### config.mk
export PLATFORM = asap7
export DESIGN_NAME = ring_monitor_flat
export DESIGN_NICKNAME = d
export VERILOG_FILES = /design/src/rtl/ring_monitor_pkg.sv /design/src/rtl/ring_monitor_if.sv /design/src/rtl/ring_monitor_onehot_enc.sv /design/src/rtl/ring_monitor.sv /design/src/flat_wrapper.sv
export SDC_FILE = /design/constraint.sdc
export NUM_CORES = 1
export LEC_CHECK = 0
export BUFFER_PORTS_ARGS = -buffer_cell BUFx4_ASAP7_75t_R
export CORE_MARGIN = 0.5
export CORE_UTILIZATION = 40
export CORNER = BC
export DETAILED_ROUTE_END_ITERATION = 7
export SLEW_MARGIN = 10
export SYNTH_ARGS = -nofsm -noshare
export SYNTH_HDL_FRONTEND = slang
export SYNTH_SLANG_ARGS = --single-unit
export TNS_END_PERCENT = 30
### constraint.sdc
# times in ps, capacitances in fF
create_clock -name clk -period 500 [get_ports clk]
set_input_delay 50 -clock clk [delete_from_list [all_inputs] [get_ports clk]]
set_output_delay 50 -clock clk [all_outputs]
set_load 2 [all_outputs]
### src/rtl/ring_monitor_pkg.sv
// ring_monitor_pkg: shared FSM encoding and ring-word helpers for ring counter consumers
package ring_monitor_pkg;

   localparam logic [1:0] ST_UNLOCKED = 2'd0;
   localparam logic [1:0] ST_LOCKED   = 2'd1;
   localparam logic [1:0] ST_FAULT    = 2'd2;

   localparam int RING_MAX_W = 64;

   // Rotate right by one within the low w bits: bit i <- bit i+1, top bit <- bit 0.
   function automatic logic [RING_MAX_W-1:0] rotr(input logic [RING_MAX_W-1:0] v, input int w);
      logic [RING_MAX_W-1:0] r;
      r = '0;
      for (int i = 0; i < RING_MAX_W - 1; i++)
         if (i < w - 1) r[i] = v[i+1];
      r[w-1] = v[0];
      return r;
   endfunction

endpackage

### src/rtl/ring_monitor_if.sv
// ring_monitor_if: ring word in, monitor status out
interface ring_monitor_if #(
   parameter int WIDTH = 4,
   parameter int CNT_W = 8,
   parameter int IDX_W = $clog2(WIDTH)
);
   logic [WIDTH-1:0] ring_in;
   logic             clr_err;
   logic [IDX_W-1:0] idx;
   logic             valid;
   logic             locked;
   logic             err;
   logic [CNT_W-1:0] rot_cnt;
   logic [CNT_W-1:0] err_cnt;

   modport master (output ring_in, clr_err, input idx, valid, locked, err, rot_cnt, err_cnt);
   modport slave  (input ring_in, clr_err, output idx, valid, locked, err, rot_cnt, err_cnt);
endinterface

### src/rtl/ring_monitor_onehot_enc.sv
// onehot_enc: flags a one-hot word and encodes its hot bit to a binary index
module onehot_enc #(
   parameter int WIDTH = 4,
   parameter int IDX_W = $clog2(WIDTH)
) (
   input  logic [WIDTH-1:0] vec_i,
   output logic             onehot_o,
   output logic [IDX_W-1:0] idx_o
);

   assign onehot_o = (vec_i != '0) && ((vec_i & (vec_i - WIDTH'(1))) == '0);

   // OR-encode set bit positions; exact whenever the word is one-hot
   always_comb begin
      idx_o = '0;
      for (int i = 0; i < WIDTH; i++)
         if (vec_i[i]) idx_o = idx_o | IDX_W'(i);
   end

endmodule

### src/rtl/ring_monitor.sv
// ring_monitor: checks a rotating one-hot ring, encodes its phase, tracks lock/fault
module ring_monitor #(
   parameter int WIDTH  = 4,
   parameter int LOCK_N = 3,
   parameter int CNT_W  = 8
) (
   input logic           clk,
   input logic           rst,
   ring_monitor_if.slave bus
);
   import ring_monitor_pkg::*;

   localparam int IDX_W = $clog2(WIDTH);
   localparam int RUN_W = $clog2(LOCK_N + 1);

   logic [WIDTH-1:0] s_q, p_q, expected;
   logic             prev_ok_q, onehot, good, wrap;
   logic [IDX_W-1:0] enc_idx, idx_q;
   logic             valid_q, locked_q;
   logic [1:0]       state_q, state_d;
   logic [RUN_W-1:0] run_q, run_d;
   logic             err_q, err_d;
   logic [CNT_W-1:0] rot_q, rot_d, errc_q, errc_d;

   onehot_enc #(.WIDTH(WIDTH), .IDX_W(IDX_W)) u_enc (
      .vec_i   (s_q),
      .onehot_o(onehot),
      .idx_o   (enc_idx)
   );

   assign expected = WIDTH'(rotr(RING_MAX_W'(p_q), WIDTH));
   assign good     = onehot && prev_ok_q && (s_q == expected);
   assign wrap     = p_q[0];

   // Lock/fault sequencing and counters on stage-2 data
   always_comb begin
      state_d = state_q;
      run_d   = run_q;
      err_d   = err_q;
      rot_d   = rot_q;
      errc_d  = errc_q;
      case (state_q)
         ST_UNLOCKED: begin
            err_d = err_q & ~bus.clr_err;
            run_d = good ? run_q + RUN_W'(1) : '0;
            if (good && run_q == RUN_W'(LOCK_N - 1)) begin
               state_d = ST_LOCKED;
               run_d   = '0;
            end
         end
         ST_LOCKED: begin
            if (good) begin
               err_d = err_q & ~bus.clr_err;
               rot_d = wrap ? rot_q + CNT_W'(1) : rot_q;
            end else begin
               state_d = ST_FAULT;
               err_d   = 1'b1;
               errc_d  = &errc_q ? errc_q : errc_q + CNT_W'(1);
            end
         end
         ST_FAULT: begin
            if (bus.clr_err) begin
               state_d = ST_UNLOCKED;
               err_d   = 1'b0;
               run_d   = '0;
            end
         end
         default: state_d = ST_UNLOCKED;
      endcase
   end

   // Two-stage sample pipeline plus FSM/counter state
   always_ff @(posedge clk) begin
      if (rst) begin
         s_q       <= '0;
         p_q       <= '0;
         prev_ok_q <= 1'b0;
         valid_q   <= 1'b0;
         idx_q     <= '0;
         locked_q  <= 1'b0;
         state_q   <= ST_UNLOCKED;
         run_q     <= '0;
         err_q     <= 1'b0;
         rot_q     <= '0;
         errc_q    <= '0;
      end else begin
         s_q       <= bus.ring_in;
         p_q       <= s_q;
         prev_ok_q <= onehot;
         valid_q   <= onehot;
         if (onehot) idx_q <= enc_idx;
         locked_q  <= state_d == ST_LOCKED;
         state_q   <= state_d;
         run_q     <= run_d;
         err_q     <= err_d;
         rot_q     <= rot_d;
         errc_q    <= errc_d;
      end
   end

   assign bus.idx     = idx_q;
   assign bus.valid   = valid_q;
   assign bus.locked  = locked_q;
   assign bus.err     = err_q;
   assign bus.rot_cnt = rot_q;
   assign bus.err_cnt = errc_q;

endmodule

### src/flat_wrapper.sv
// flat-port wrapper written by rule: the top's interface ports become plain ports
module ring_monitor_flat import ring_monitor_pkg::*;
#(
   parameter int WIDTH  = 4,
   parameter int LOCK_N = 3,
   parameter int CNT_W  = 8
)
  (clk, rst, bus_ring_in, bus_clr_err, bus_idx, bus_valid, bus_locked, bus_err, bus_rot_cnt, bus_err_cnt);
  ring_monitor_if #(.WIDTH(WIDTH), .CNT_W(CNT_W)) bus_i ();
  input logic clk;
  input logic rst;
  input wire logic [$bits(bus_i.ring_in)-1:0] bus_ring_in;
  input wire logic [$bits(bus_i.clr_err)-1:0] bus_clr_err;
  output wire logic [$bits(bus_i.idx)-1:0] bus_idx;
  output wire logic [$bits(bus_i.valid)-1:0] bus_valid;
  output wire logic [$bits(bus_i.locked)-1:0] bus_locked;
  output wire logic [$bits(bus_i.err)-1:0] bus_err;
  output wire logic [$bits(bus_i.rot_cnt)-1:0] bus_rot_cnt;
  output wire logic [$bits(bus_i.err_cnt)-1:0] bus_err_cnt;
  assign bus_i.ring_in = bus_ring_in;
  assign bus_i.clr_err = bus_clr_err;
  assign bus_idx = bus_i.idx;
  assign bus_valid = bus_i.valid;
  assign bus_locked = bus_i.locked;
  assign bus_err = bus_i.err;
  assign bus_rot_cnt = bus_i.rot_cnt;
  assign bus_err_cnt = bus_i.err_cnt;
  ring_monitor #(.WIDTH(WIDTH), .LOCK_N(LOCK_N), .CNT_W(CNT_W)) u_core (.clk(clk), .rst(rst), .bus(bus_i));
endmodule
-- Yosys cells after proc, flatten, opt, wreduce, memory -nomap -nowiden
Cells that the tools add are included.
Widths: inputs -> output; s select.
- word-level logic and storage cells: 53
- register bits after elaboration: 33
- input port bits: 7
- bitwise operators: 5
- mux-type cells: 14
- add/subtract/negate cells: 4
- reduce and logical (&&, ||, !) cells: 14
- equal/unequal tests: 6
- operators with widths (cell ; number):
    $add 8x1->8 const B ; 2
    $mux 2 ; 8
    $reduce_and 8->1 ; 1
    $pmux 2 s3 ; 1
    $reduce_and 3->1 ; 2
    $and 4x4->4 ; 1
    $eq 2x1->1 const B ; 2
    $eq 2x2->1 const B ; 2
    $eq 4x4->1 ; 1
    $logic_and 1x1->1 ; 4
    $logic_not 4->1 ; 1
    $pmux 2 s2 ; 1
    $reduce_and 2->1 ; 2
    $reduce_bool 4->1 ; 1
    $sub 4x1->4 const B ; 1
    $mux 1 ; 3
    $not 1->1 ; 3
    $pmux 1 s3 ; 1
    $reduce_bool 3->1 ; 1
    $add 2x1->2 const B ; 1
    $logic_not 2->1 ; 1
    $ne 2x2->1 const B ; 1
    $reduce_bool 2->1 ; 1
    $and 1x1->1 ; 1

-- Depth between registers and ports, before layout
Gate-level depths: netlist of run 1.
- depth in word-level cells: 10
- mapped depth: 8
- depth with buffers taken out: 6

-- Modules after synthesis
Synthesis of run 1 repeated with hierarchy kept, for this count alone.
- cell total of the unflattened synthesis: 178
- area total of the unflattened synthesis: 22.905 um2
- by module, submodules not included (module ; area each (um2) ; cells an instance ; seq. area each (um2) ; instances):
    ring_monitor ; 21.797 ; 169 ; 9.331 ; 1
    onehot_enc ; 1.108 ; 9 ; 0.000 ; 1

-- Least setup slack after synthesis of run 1
Ideal clock, no wire load.
- path kind: reg2reg
- start point: register u_core.s_q[3]
- end point: register u_core.rot_q[6] (netlist: u_core.bus.rot_cnt[6])
- required time: 485.0 ps
- data arrival time: 189.3 ps
- clock period less this slack: 204.3 ps
- stages on the path, launching flop included: 8
- slack: 295.7 ps
- buffers on the path: 1
- cell sequence: DFFHQNx1 > BUFx4f > XNOR2x2 > NOR2x1 > NOR3x1 > OR5x1 > XNOR2x2 > AND2x2
- longest elaborated chain between the ends: 7
- RTL lines (item ; line ; text):
    start, declared ; ring_monitor.sv:16 ; logic [WIDTH-1:0] s_q, p_q, expected;
    start signal, assigned ; ring_monitor.sv:87 ; s_q <= bus.ring_in;
    $sub 4x1->4 ; ring_monitor_onehot_enc.sv:11 ; assign onehot_o = (vec_i != '0) && ((vec_i & (vec_i - WIDTH'(1))) == '0);
    $and 4x4->4 ; ring_monitor_onehot_enc.sv:11 ;
    $logic_not 4->1 ; ring_monitor_onehot_enc.sv:11 ;
    $logic_and 1x1->1 ; ring_monitor_onehot_enc.sv:11 ;
    $logic_and 1x1->1 ; ring_monitor.sv:32 ; assign good = onehot && prev_ok_q && (s_q == expected);
    $logic_and 1x1->1 (*) ; ring_monitor.sv:32 ;
    $reduce_and 3->1 (no source line) (*) ; -- ;
    end signal, assigned ; ring_monitor.sv:96 ; rot_q <= rot_d;
    end, declared ; ring_monitor.sv:23 ; logic [CNT_W-1:0] rot_q, rot_d, errc_q, errc_d;
Every way passes the cells marked *; elsewhere a longest branch is shown, timed or not.
A chain may end at the register's enable or synchronous reset.

-- Final worst setup path of run 1
- start point: register u_core.s_q[3]
- end point: register u_core.errc_q[5] (netlist: u_core.bus.err_cnt[5])
- longest elaborated chain between the ends: 8
- RTL lines (item ; line ; text):
    $sub 4x1->4 ; ring_monitor_onehot_enc.sv:11 ;
    $and 4x4->4 ; ring_monitor_onehot_enc.sv:11 ;
    $logic_not 4->1 ; ring_monitor_onehot_enc.sv:11 ;
    $logic_and 1x1->1 ; ring_monitor_onehot_enc.sv:11 ;
    $logic_and 1x1->1 ; ring_monitor.sv:32 ;
    $logic_and 1x1->1 (*) ; ring_monitor.sv:32 ;
    $not 1->1 (no source line) (*) ; -- ;
    $reduce_and 3->1 (no source line) (*) ; -- ;
    end signal, assigned ; ring_monitor.sv:97 ; errc_q <= errc_d;
    end, declared ; ring_monitor.sv:23 ;
Marked as above.

==> results of run 1 <==
## per-layer routing
layer  up-vias  part of all wire  global-route usage  routed length (um)
M2         763              0.39               0.129                 131
M6           0                 0                   0                   0
M7           -                 0                   0                   0
M3          55              0.48               0.126                 161
M5           0             0.051              0.0325                  17
M4          26             0.072              0.0287                  24
M1         616                 -                   -                   -
## path summary, 6_finish.rpt
kind | startpoint | to | slack [ps] | cells past startpoint
worst max-delay path | u_core.s_q[3]$_SDFF_PP0_ | u_core.bus.err_cnt[5]$_SDFFE_PP0P_ | 277 | 6
worst min-delay path | bus_ring_in[0] | u_core.s_q[0]$_SDFF_PP0_ | 28 | 2
worst max register to register | u_core.s_q[3]$_SDFF_PP0_ | u_core.bus.err_cnt[5]$_SDFFE_PP0P_ | 277 | 6
worst min register to register | u_core.bus.err_cnt[7]$_SDFFE_PP0P_ | u_core.bus.err_cnt[7]$_SDFFE_PP0P_ | 39 | 1
## layout make-up
| class | instances | share of cell area |
|---|---|---|
| Multi-Input combinational cell | 102 | 0.416 |
| Sequential cell | 32 | 0.350 |
| Timing Repair Buffer | 27 | 0.103 |
| Tap cell | 54 | 0.0591 |
| Inverter | 29 | 0.0476 |
| Clock buffer | 8 | 0.0235 |
## power groups by stage
stage	logic, mW	registers [mW]	clock network (mW)
finish	0.0175	0.101	0.0553
global route	0.0183	0.101	0.0591
CTS	0.0176	0.101	0.0565
detailed placement	0.0176	0.104	0
global placement	0.0174	0.104	0
floorplan	0.0153	0.103	0
## registers in the layout (all words and copies together) (netlist names)
signal and flops:
u_core.bus.err 1, u_core.bus.err_cnt 8, u_core.bus.idx 2, u_core.bus.locked 1
u_core.bus.rot_cnt 8, u_core.p_q 4, u_core.prev_ok_q 1, u_core.run_q 2
u_core.s_q 4, u_core.state_q 1
## through the flow
| stage | setup slack [ps] | util |
|---|---|---|
| floorplan | 296 | - |
| global placement | 278 | 0.479 |
| detailed placement | 274 | 0.479 |
| CTS | 277 | 0.491 |
| global route | 271 | 0.491 |
| finish | 277 | 0.491 |
## cells in the mapped netlist, types with 5 or more instances
library cell,count
AND3x1_ASAP7_75t_R,7
DFFHQNx1_ASAP7_75t_R,32
AND2x2_ASAP7_75t_R,11
OAI21x1_ASAP7_75t_R,10
XNOR2x2_ASAP7_75t_R,8
INVx1_ASAP7_75t_R,29
OR3x1_ASAP7_75t_R,5
NAND2x1_ASAP7_75t_R,6
OA211x2_ASAP7_75t_R,7
NOR2x1_ASAP7_75t_R,11
OA21x2_ASAP7_75t_R,8
## critical path: stages, from the launching register on
cell,delay [ps]
DFFHQNx1_ASAP7_75t_R,60
XNOR2x1_ASAP7_75t_R,23
OA211x2_ASAP7_75t_R,27
OA31x2_ASAP7_75t_R,27
AO21x2_ASAP7_75t_R,34
OR3x4_ASAP7_75t_R,37
AND3x1_ASAP7_75t_R,13
## cells by family after synthesis
family | after synthesis | share of synthesized area
compound gates | 35 | 0.181
simple gates | 58 | 0.246
flops | 32 | 0.413
buf+inv | 38 | 0.0961
xor+xnor | 9 | 0.0645
==> results.py, run 1 <==
metrics = {
    "timing": {
        "timing.fmax_ghz": 4.49,
        "setup-violations-final": 0,
        "hold-worst-slack_ps": 28.4,
        "rsz_0062_raised_after_global_routing": "no",
        "final.period_utilization": 0.446,
        "final-max-slew-violation-count": 0,
        "finClkSkew_ps": 2.41,
        "relSlewSlack": 0.631,
        "fin_crit_ps": 223,
        "final.setup.tns_ps": 0,
        "worst-slew-pin-transition_ps": 118,
        "timing_hold_violations_final": 0,
    },
    "logic_synthesis": {
        "synth-seq-area-share": 0.413,
        "synthFlopType": "DFFHQNx1_ASAP7_75t_R",
        "syn-cell-area_sq_um": 22.6,
        "ys_ff_latch": 32,
        "netlist_top_cells_area": "DFFHQNx1_ASAP7_75t_R, XNOR2x2_ASAP7_75t_R, INVx1_ASAP7_75t_R, OAI21x1_ASAP7_75t_R, AND2x2_ASAP7_75t_R",
        "synth_nets": 179,
        "syn_avg_cell_area_sq_um": 0.131,
        "synth_largest_type_area_fraction": 0.413,
        "synth.yosys.warnings": 1,
        "async_reset_ff_frac": 0,
        "synth_cell_types": 32,
        "synth.largest_area_cell": "DFFHQNx1_ASAP7_75t_R",
        "postSynthCellCount": 172,
    },
    "run_status": {
        "outcome": "finished clean",
    },
    "die": {
        "starting_density_of_the_core": 0.416,
        "design.core.area_sq_um": 54.3,
        "floorplan.die.width_um": 8.52,
        "io_pins": 28,
        "fp.dieArea_sq_um": 72.5,
        "core.rowCount": 27,
        "die_height_um": 8.52,
    },
    "power_and_ir_drop": {
        "leakage_nw": 16.6,
        "totalPowerFinal_mw": 0.173,
        "power.sequential.fraction": 0.580,
        "cell_internal_pwr_mw": 0.131,
        "power.share.clock": 0.319,
        "sw_frac_of_total": 0.246,
        "ir_worst_vdd_uv": 1010,
        "share_comb_of_total_power": 0.101,
        "power_per_cell_area_mw_per_mm2": 6500,
        "p_switching_mw": 0.0426,
    },
    "cells_and_area": {
        "antennaDiodeCount": 0,
        "mostFrequentLayoutCells": "DFFHQNx1_ASAP7_75t_R, INVx1_ASAP7_75t_R, BUFx4_ASAP7_75t_R",
        "syn2layout_area_growth_pct": 17.9,
        "fillCellCount": 303,
        "seqCellArea_sq_um": 9.33,
        "layout_commonest_cell": "DFFHQNx1_ASAP7_75t_R",
        "design_area_sq_um": 26.7,
        "multi_input_area_sq_um": 11.1,
        "layoutNonFillerInstCount": 252,
        "layout-drive-gt1-share": 0.389,
        "fin_nets": 204,
    },
    "worst_setup_path": {
        "cp-start-kind": "flip-flop",
        "wp_data_required_ps": 536,
        "critical_path_arrival_ps": 259,
        "crit_path_max_fanout": 12,
        "critical_path_class": "flip-flop to flip-flop",
        "endpoint_kind": "flip-flop",
    },
    "clock_tree": {
        "cts_tree": "done",
        "holdBufCountCts": 0,
        "clockBufferDepth": 2,
        "htree_levels": 2,
        "cts-root-buf": "BUFx2_ASAP7_75t_R",
        "post_cts_resized": 0,
        "post-cts-setup-buffers": 0,
        "clkLatencyLatePin_ps": 37,
        "clkTransAtPathRegs_ps": 21,
        "cts_inserted_buffers": 5,
        "tritoncts_num_sinks": 32,
    },
    "global_route": {
        "pin_count_of_the_biggest_net_entering_global_routing": 24,
        "grt_first_pass_wirelength_um": 569,
        "first_global_vias": 1418,
        "grt_overflow_total": 0,
        "grt_use_total": 0.0647,
    },
    "drt": {
        "detail_route.first_pass.iterations": 2,
        "num_vias": 1460,
        "drt_iter0_markers": 9,
        "drt_drc_violations_left": 0,
        "detail_route.wl_per_cell_um": 1.33,
        "antenna_left": 0,
        "postRouteWirelength_um": 334,
        "via_per_inst": 5.79,
    },
    "place": {
        "place.port_buffers": 27,
        "dpl-instance-area_sq_um": 26.0,
        "hpwlAfterDp_um": 261,
        "gpl.final_weighted_congestion": 0.514,
        "number_of_cells_after_detailed_placement": 244,
    },
    "hold_path": {
        "min_path_type": "input pin to flip-flop",
    },
    "run": {
        "maxCapViolCount": 0,
    },
}
Note: power is estimated with default switching activity, not from simulation.
==> inputs of run 2 (changes only) <==
==> constraint.sdc (replaced) <==
# times in ps, capacitances in fF
create_clock -name clk -period 180 [get_ports clk]
set_input_delay 18 -clock clk [delete_from_list [all_inputs] [get_ports clk]]
set_output_delay 18 -clock clk [all_outputs]
set_load 2 [all_outputs]
==> results.py, run 2 (synthesis results as in run 1) <==
metrics = {
    "run_status": {
        "outcome": "finished, violations left",
        "violations_in_the_final_reports": "setup timing",
    },
    "cells_and_area": {
        "fillCellCount": 292,
        "post-route-util": 0.557,
        "fin_nets": 244,
        "layout-drive-gt1-share": 0.508,
        "antennaDiodeCount": 0,
        "design_area_sq_um": 30.3,
        "mostFrequentLayoutCells": "BUFx3_ASAP7_75t_R, INVx1_ASAP7_75t_R, DFFHQNx1_ASAP7_75t_R",
        "syn2layout_area_growth_pct": 33.9,
        "layout_commonest_cell": "BUFx3_ASAP7_75t_R",
    },
    "power_and_ir_drop": {
        "leakage_nw": 21.3,
        "power_per_cell_area_mw_per_mm2": 16500,
        "sw_frac_of_total": 0.246,
        "power.sequential.fraction": 0.559,
        "cell_internal_pwr_mw": 0.376,
        "power.share.clock": 0.307,
        "ir_worst_vdd_uv": 3200,
        "share_comb_of_total_power": 0.134,
        "p_switching_mw": 0.122,
    },
    "timing": {
        "rsz_0062_raised_after_global_routing": "yes",
        "fin_crit_ps": 203,
        "worst-slew-pin-transition_ps": 31.3,
        "final.period_utilization": 1.13,
        "relSlewSlack": 0.902,
        "timing.fmax_ghz": 4.93,
        "timing_hold_violations_final": 0,
        "hold-worst-slack_ps": 3.13,
        "final-max-slew-violation-count": 0,
        "timing.final.ws_setup_ps": -23.0,
        "setup-violations-final": 20,
        "finClkSkew_ps": 2.17,
    },
    "place": {
        "hpwlAfterDp_um": 318,
        "place.port_buffers": 27,
        "dpl-instance-area_sq_um": 29.0,
        "gpl.final_weighted_congestion": 0.500,
    },
    "die": {
        "fp.dieArea_sq_um": 72.5,
        "design.core.area_sq_um": 54.3,
        "starting_density_of_the_core": 0.416,
        "io_pins": 28,
        "core.rowCount": 27,
        "die_height_um": 8.52,
        "floorplan.die.width_um": 8.52,
    },
    "worst_setup_path": {
        "crit_path_max_fanout": 5,
        "worstSetupStartpoint": "u_core.s_q[0]$_SDFF_PP0_",
        "critical_path_class": "flip-flop to flip-flop",
        "wp_data_required_ps": 210,
        "cp-start-kind": "flip-flop",
        "reg2regPathDepth": 7,
        "startpoint_of_the_most_critical_register_to_register_path": "u_core.s_q[0]$_SDFF_PP0_",
        "critical_path_arrival_ps": 233,
        "endpoint_kind": "flip-flop",
    },
    "global_route": {
        "first_global_vias": 1661,
        "pin_count_of_the_biggest_net_entering_global_routing": 15,
        "grt_first_pass_wirelength_um": 695,
        "grt_overflow_total": 0,
        "grt_use_total": 0.0788,
    },
    "drt": {
        "detail_route.first_pass.iterations": 2,
        "drt_drc_violations_left": 0,
        "detail_route.wl_per_cell_um": 1.40,
        "via_per_inst": 5.75,
        "drt_iter0_markers": 27,
        "postRouteWirelength_um": 409,
        "num_vias": 1678,
        "antenna_left": 0,
    },
    "clock_tree": {
        "clockBufferDepth": 2,
        "cts_inserted_buffers": 5,
        "tritoncts_num_sinks": 32,
        "cts-root-buf": "BUFx2_ASAP7_75t_R",
        "cts_tree": "done",
        "clkTransAtPathRegs_ps": 21,
        "htree_levels": 2,
        "clkLatencyLatePin_ps": 37,
    },
    "hold_path": {
        "worst_hold_startpoint": "bus_clr_err",
        "holdPathStages": 3,
        "min_path_type": "input pin to flip-flop",
    },
    "run": {
        "maxCapViolCount": 0,
    },
}
[run 2: area by class of cell]
| class | instances | area [sq um] | share of cell area |
|---|---|---|---|
| tap | 54 | 1.57 | 0.0520 |
| sequential | 32 | 9.37 | 0.310 |
| multi-input combinational | 103 | 11.2 | 0.370 |
| inverter | 29 | 1.27 | 0.0419 |
| clock buffer | 8 | 0.627 | 0.0207 |
| timing repair buffer | 66 | 6.21 | 0.205 |
[run 2: final timing paths]
path / end / slack (ps)
worst max-delay path: u_core.bus.rot_cnt[3]$_SDFFE_PP0P_ / -23
worst min-delay path: u_core.state_q[1]$_SDFF_PP0_ / 3
worst max register to register: u_core.bus.rot_cnt[3]$_SDFFE_PP0P_ / -23
worst min register to register: u_core.bus.err_cnt[7]$_SDFFE_PP0P_ / 39
[run 2: critical path: stages, from the launching register on]
cell and delay [ps]:
DFFHQNx2_ASAP7_75t_R 51, INVx1_ASAP7_75t_R 13, AND4x1_ASAP7_75t_R 29, OA31x2_ASAP7_75t_R 28
BUFx6f_ASAP7_75t_R 15, AND4x1_ASAP7_75t_R 23, XNOR2x2_ASAP7_75t_R 21, AND2x2_ASAP7_75t_R 14
[run 2: timing repair]
action / 4_1_cts / 5_1_grt
setup buffers: 2 / 0
resized for setup: 2 / 2
endpoints found under the setup margin: 20 / 21
hold endpoints to repair: 9 / 0
pin swaps: 5 / 3
cloned: 1 / 0
hold buffers: 5 / 0
[run 2: per-layer routing]
| metal | GRT usage | vias to the layer above | wire, um |
|---|---|---|---|
| M1 | - | 699 | - |
| M2 | 0.158 | 876 | 143 |
| M3 | 0.164 | 75 | 217 |
| M4 | 0.0287 | 28 | 29 |
| M5 | 0.0306 | 0 | 18 |
| M6 | 0 | 0 | 0 |
| M7 | 0 | - | 0 |
[run 2: metrics by stage]
stage,TNS (ps),power (mW),std cells,worst slack [ps]
final,-297,0.498,292,-23.0
after global routing,-408,0.511,292,-28.7
after CTS,-316,0.501,292,-23.6
after detailed placement,-416,0.352,276,-30.3
after global placement,-368,0.351,276,-26.6
after floorplan,-310,0.329,172,-23.9
[run 2: power groups by stage]
stage / combinational, mW / clock (mW) / sequential (mW)
after floorplan: 0.0425 / 0 / 0.286
after global placement: 0.0622 / 0 / 0.288
after detailed placement: 0.0631 / 0 / 0.288
after CTS: 0.0672 / 0.156 / 0.278
after global routing: 0.0697 / 0.163 / 0.278
final: 0.0669 / 0.153 / 0.278
==> inputs of run 3 (changes only) <==
--- a/config.mk
+++ b/config.mk
@@ -6,10 +6,11 @@
 export NUM_CORES = 1
 export LEC_CHECK = 0
 export BUFFER_PORTS_ARGS = -buffer_cell BUFx4_ASAP7_75t_R
-export CORE_MARGIN = 0.5
+export CORE_MARGIN = 2
 export CORE_UTILIZATION = 40
 export CORNER = BC
 export DETAILED_ROUTE_END_ITERATION = 7
+export GPL_TIMING_DRIVEN = 1
 export SLEW_MARGIN = 10
 export SYNTH_ARGS = -nofsm -noshare
 export SYNTH_HDL_FRONTEND = slang
==> results.py, run 3 (synthesis results as in run 1) <==
metrics = {
    "global_route": {
        "grt_first_pass_wirelength_um": 748,
        "first_global_vias": 1655,
        "grt_overflow_total": 0,
        "pin_count_of_the_biggest_net_entering_global_routing": 17,
        "grt_use_total": 0.0423,
    },
    "cells_and_area": {
        "multi_input_area_sq_um": 11.3,
        "mostFrequentLayoutCells": "BUFx3_ASAP7_75t_R, DFFHQNx1_ASAP7_75t_R, INVx1_ASAP7_75t_R",
        "layout-drive-gt1-share": 0.519,
        "layoutNonFillerInstCount": 291,
        "fin_nets": 243,
        "design_area_sq_um": 30.6,
        "seqCellArea_sq_um": 9.37,
        "layout_commonest_cell": "BUFx3_ASAP7_75t_R",
        "fillCellCount": 294,
        "syn2layout_area_growth_pct": 35.2,
        "antennaDiodeCount": 0,
        "post-route-util": 0.563,
    },
    "worst_setup_path": {
        "crit_chain": "XNOR2x1, OA211x2, OA31x2, AO21x2, BUFx6f, OAI21x1, OA211x2",
        "worst_path_most_repeated_cell": "OA211x2_ASAP7_75t_R",
        "critical_path_arrival_ps": 233,
        "timing.critical_path.max_delay_family": "compound AO/OA/AOI/OAI gates",
        "crit_path_max_fanout": 6,
        "critical_path_class": "flip-flop to flip-flop",
        "number_of_buffer_and_inverter_instances_along_the_worst_setup_path": 1,
        "cp-start-kind": "flip-flop",
        "endpoint_kind": "flip-flop",
        "wp_data_required_ps": 211,
        "crit_slowest_cell": "DFFHQNx2_ASAP7_75t_R",
        "slowest_delay_ps": 55,
    },
    "timing": {
        "timing.fmax_ghz": 4.94,
        "rsz_0062_raised_after_global_routing": "yes",
        "worst-slew-pin-transition_ps": 45.4,
        "relSlewSlack": 0.858,
        "finClkSkew_ps": 3.05,
        "fin_crit_ps": 202,
        "timing_hold_violations_final": 0,
        "final.period_utilization": 1.12,
        "timing.final.ws_setup_ps": -22.3,
        "final-max-slew-violation-count": 0,
        "hold-worst-slack_ps": 2.73,
        "setup-violations-final": 20,
    },
    "power_and_ir_drop": {
        "cell_internal_pwr_mw": 0.395,
        "ir_worst_vdd_uv": 4400,
        "p_switching_mw": 0.128,
        "leakage_nw": 21.8,
        "power.share.clock": 0.342,
        "power.sequential.fraction": 0.531,
        "share_comb_of_total_power": 0.127,
        "sw_frac_of_total": 0.246,
        "power_per_cell_area_mw_per_mm2": 17100,
    },
    "clock_tree": {
        "cts_tree": "done",
        "clkTransAtPathRegs_ps": 23,
        "clockBufferDepth": 2,
        "tritoncts_num_sinks": 32,
        "htree_levels": 2,
        "cts-root-buf": "BUFx2_ASAP7_75t_R",
        "clkLatencyLatePin_ps": 38,
        "cts_inserted_buffers": 5,
    },
    "drt": {
        "drt_drc_violations_left": 0,
        "detail_route.wl_per_cell_um": 1.52,
        "drt-m2-wl_um": 176,
        "wl_m3_um": 222,
        "drt_iter0_markers": 23,
        "antenna_left": 0,
        "via_per_inst": 5.63,
        "detail_route.first_pass.iterations": 2,
        "postRouteWirelength_um": 443,
        "wl_m4_um": 27,
        "num_vias": 1638,
    },
    "run_status": {
        "violations_in_the_final_reports": "setup timing",
        "outcome": "finished, violations left",
    },
    "die": {
        "die_height_um": 11.5,
        "design.core.area_sq_um": 54.3,
        "starting_density_of_the_core": 0.416,
        "io_pins": 28,
        "fp.dieArea_sq_um": 133,
        "floorplan.die.width_um": 11.5,
        "core.rowCount": 27,
    },
    "place": {
        "place.port_buffers": 27,
        "hpwlAfterDp_um": 353,
        "number_of_cells_after_detailed_placement": 271,
        "gpl.final_weighted_congestion": 0.561,
        "place_worst_setup_slack_ps": -32.7,
        "dpl-instance-area_sq_um": 28.5,
    },
    "hold_path": {
        "min_path_type": "input pin to flip-flop",
    },
    "run": {
        "maxCapViolCount": 0,
    },
}
[run 3: cell type report]
type	instances	share of cell area
Clock inverter	1	0.00239
Timing Repair Buffer	66	0.205
Inverter	29	0.0420
Clock buffer	7	0.0219
Sequential cell	32	0.307
Multi-Input combinational cell	102	0.371
Tap cell	54	0.0515
[run 3: power groups by stage]
stage / Combinational [mW] / Sequential [mW] / Clock [mW]
after CTS: 0.0667 / 0.278 / 0.181
after floorplan: 0.0425 / 0.286 / 0
after detailed placement: 0.0581 / 0.289 / 0
final: 0.0664 / 0.278 / 0.179
after global routing: 0.0693 / 0.279 / 0.189
after global placement: 0.0573 / 0.289 / 0
[run 3: metrics by stage]
stage	TNS, ps	power, mW
floorplan	-310	0.329
global placement	-415	0.346
detailed placement	-476	0.347
CTS	-327	0.525
global route	-452	0.537
finish	-328	0.523
[run 3: repair_timing]
item | 4_1_cts | 5_1_grt
hold endpoints to repair | 11 | 0
cloned | 1 | 0
pin swaps | 14 | 3
hold buffers | 5 | 0
setup endpoints to repair | 21 | 22
setup buffers | 6 | 0
gates resized for setup | 6 | 1
[run 3: per-layer routing]
metal,vias up,share of wire,track usage
M7,-,0,0
M6,0,0,0
M5,0,0.036,0.0149
M4,22,0.061,0.0169
M3,67,0.50,0.0887
M2,855,0.40,0.0844
M1,694,-,-
[run 3: worst paths after layout]
path | start | endpoint | slack, ps | depth (start not counted)
setup / recovery | u_core.s_q[3]$_SDFF_PP0_ | u_core.bus.err_cnt[3]$_SDFFE_PP0P_ | -22 | 7
hold / removal | bus_clr_err | u_core.state_q[1]$_SDFF_PP0_ | 3 | 3
setup reg to reg | u_core.s_q[3]$_SDFF_PP0_ | u_core.bus.err_cnt[3]$_SDFFE_PP0P_ | -22 | 7
hold reg to reg | u_core.bus.err_cnt[7]$_SDFFE_PP0P_ | u_core.bus.err_cnt[7]$_SDFFE_PP0P_ | 39 | 1
[run 3: worst register-to-register path, stage by stage (launching register included)]
cell                  delay [ps]
DFFHQNx2_ASAP7_75t_R          55
XNOR2x1_ASAP7_75t_R           19
OA211x2_ASAP7_75t_R           26
OA31x2_ASAP7_75t_R            26
AO21x2_ASAP7_75t_R            24
BUFx6f_ASAP7_75t_R            16
OAI21x1_ASAP7_75t_R            9
OA211x2_ASAP7_75t_R           20
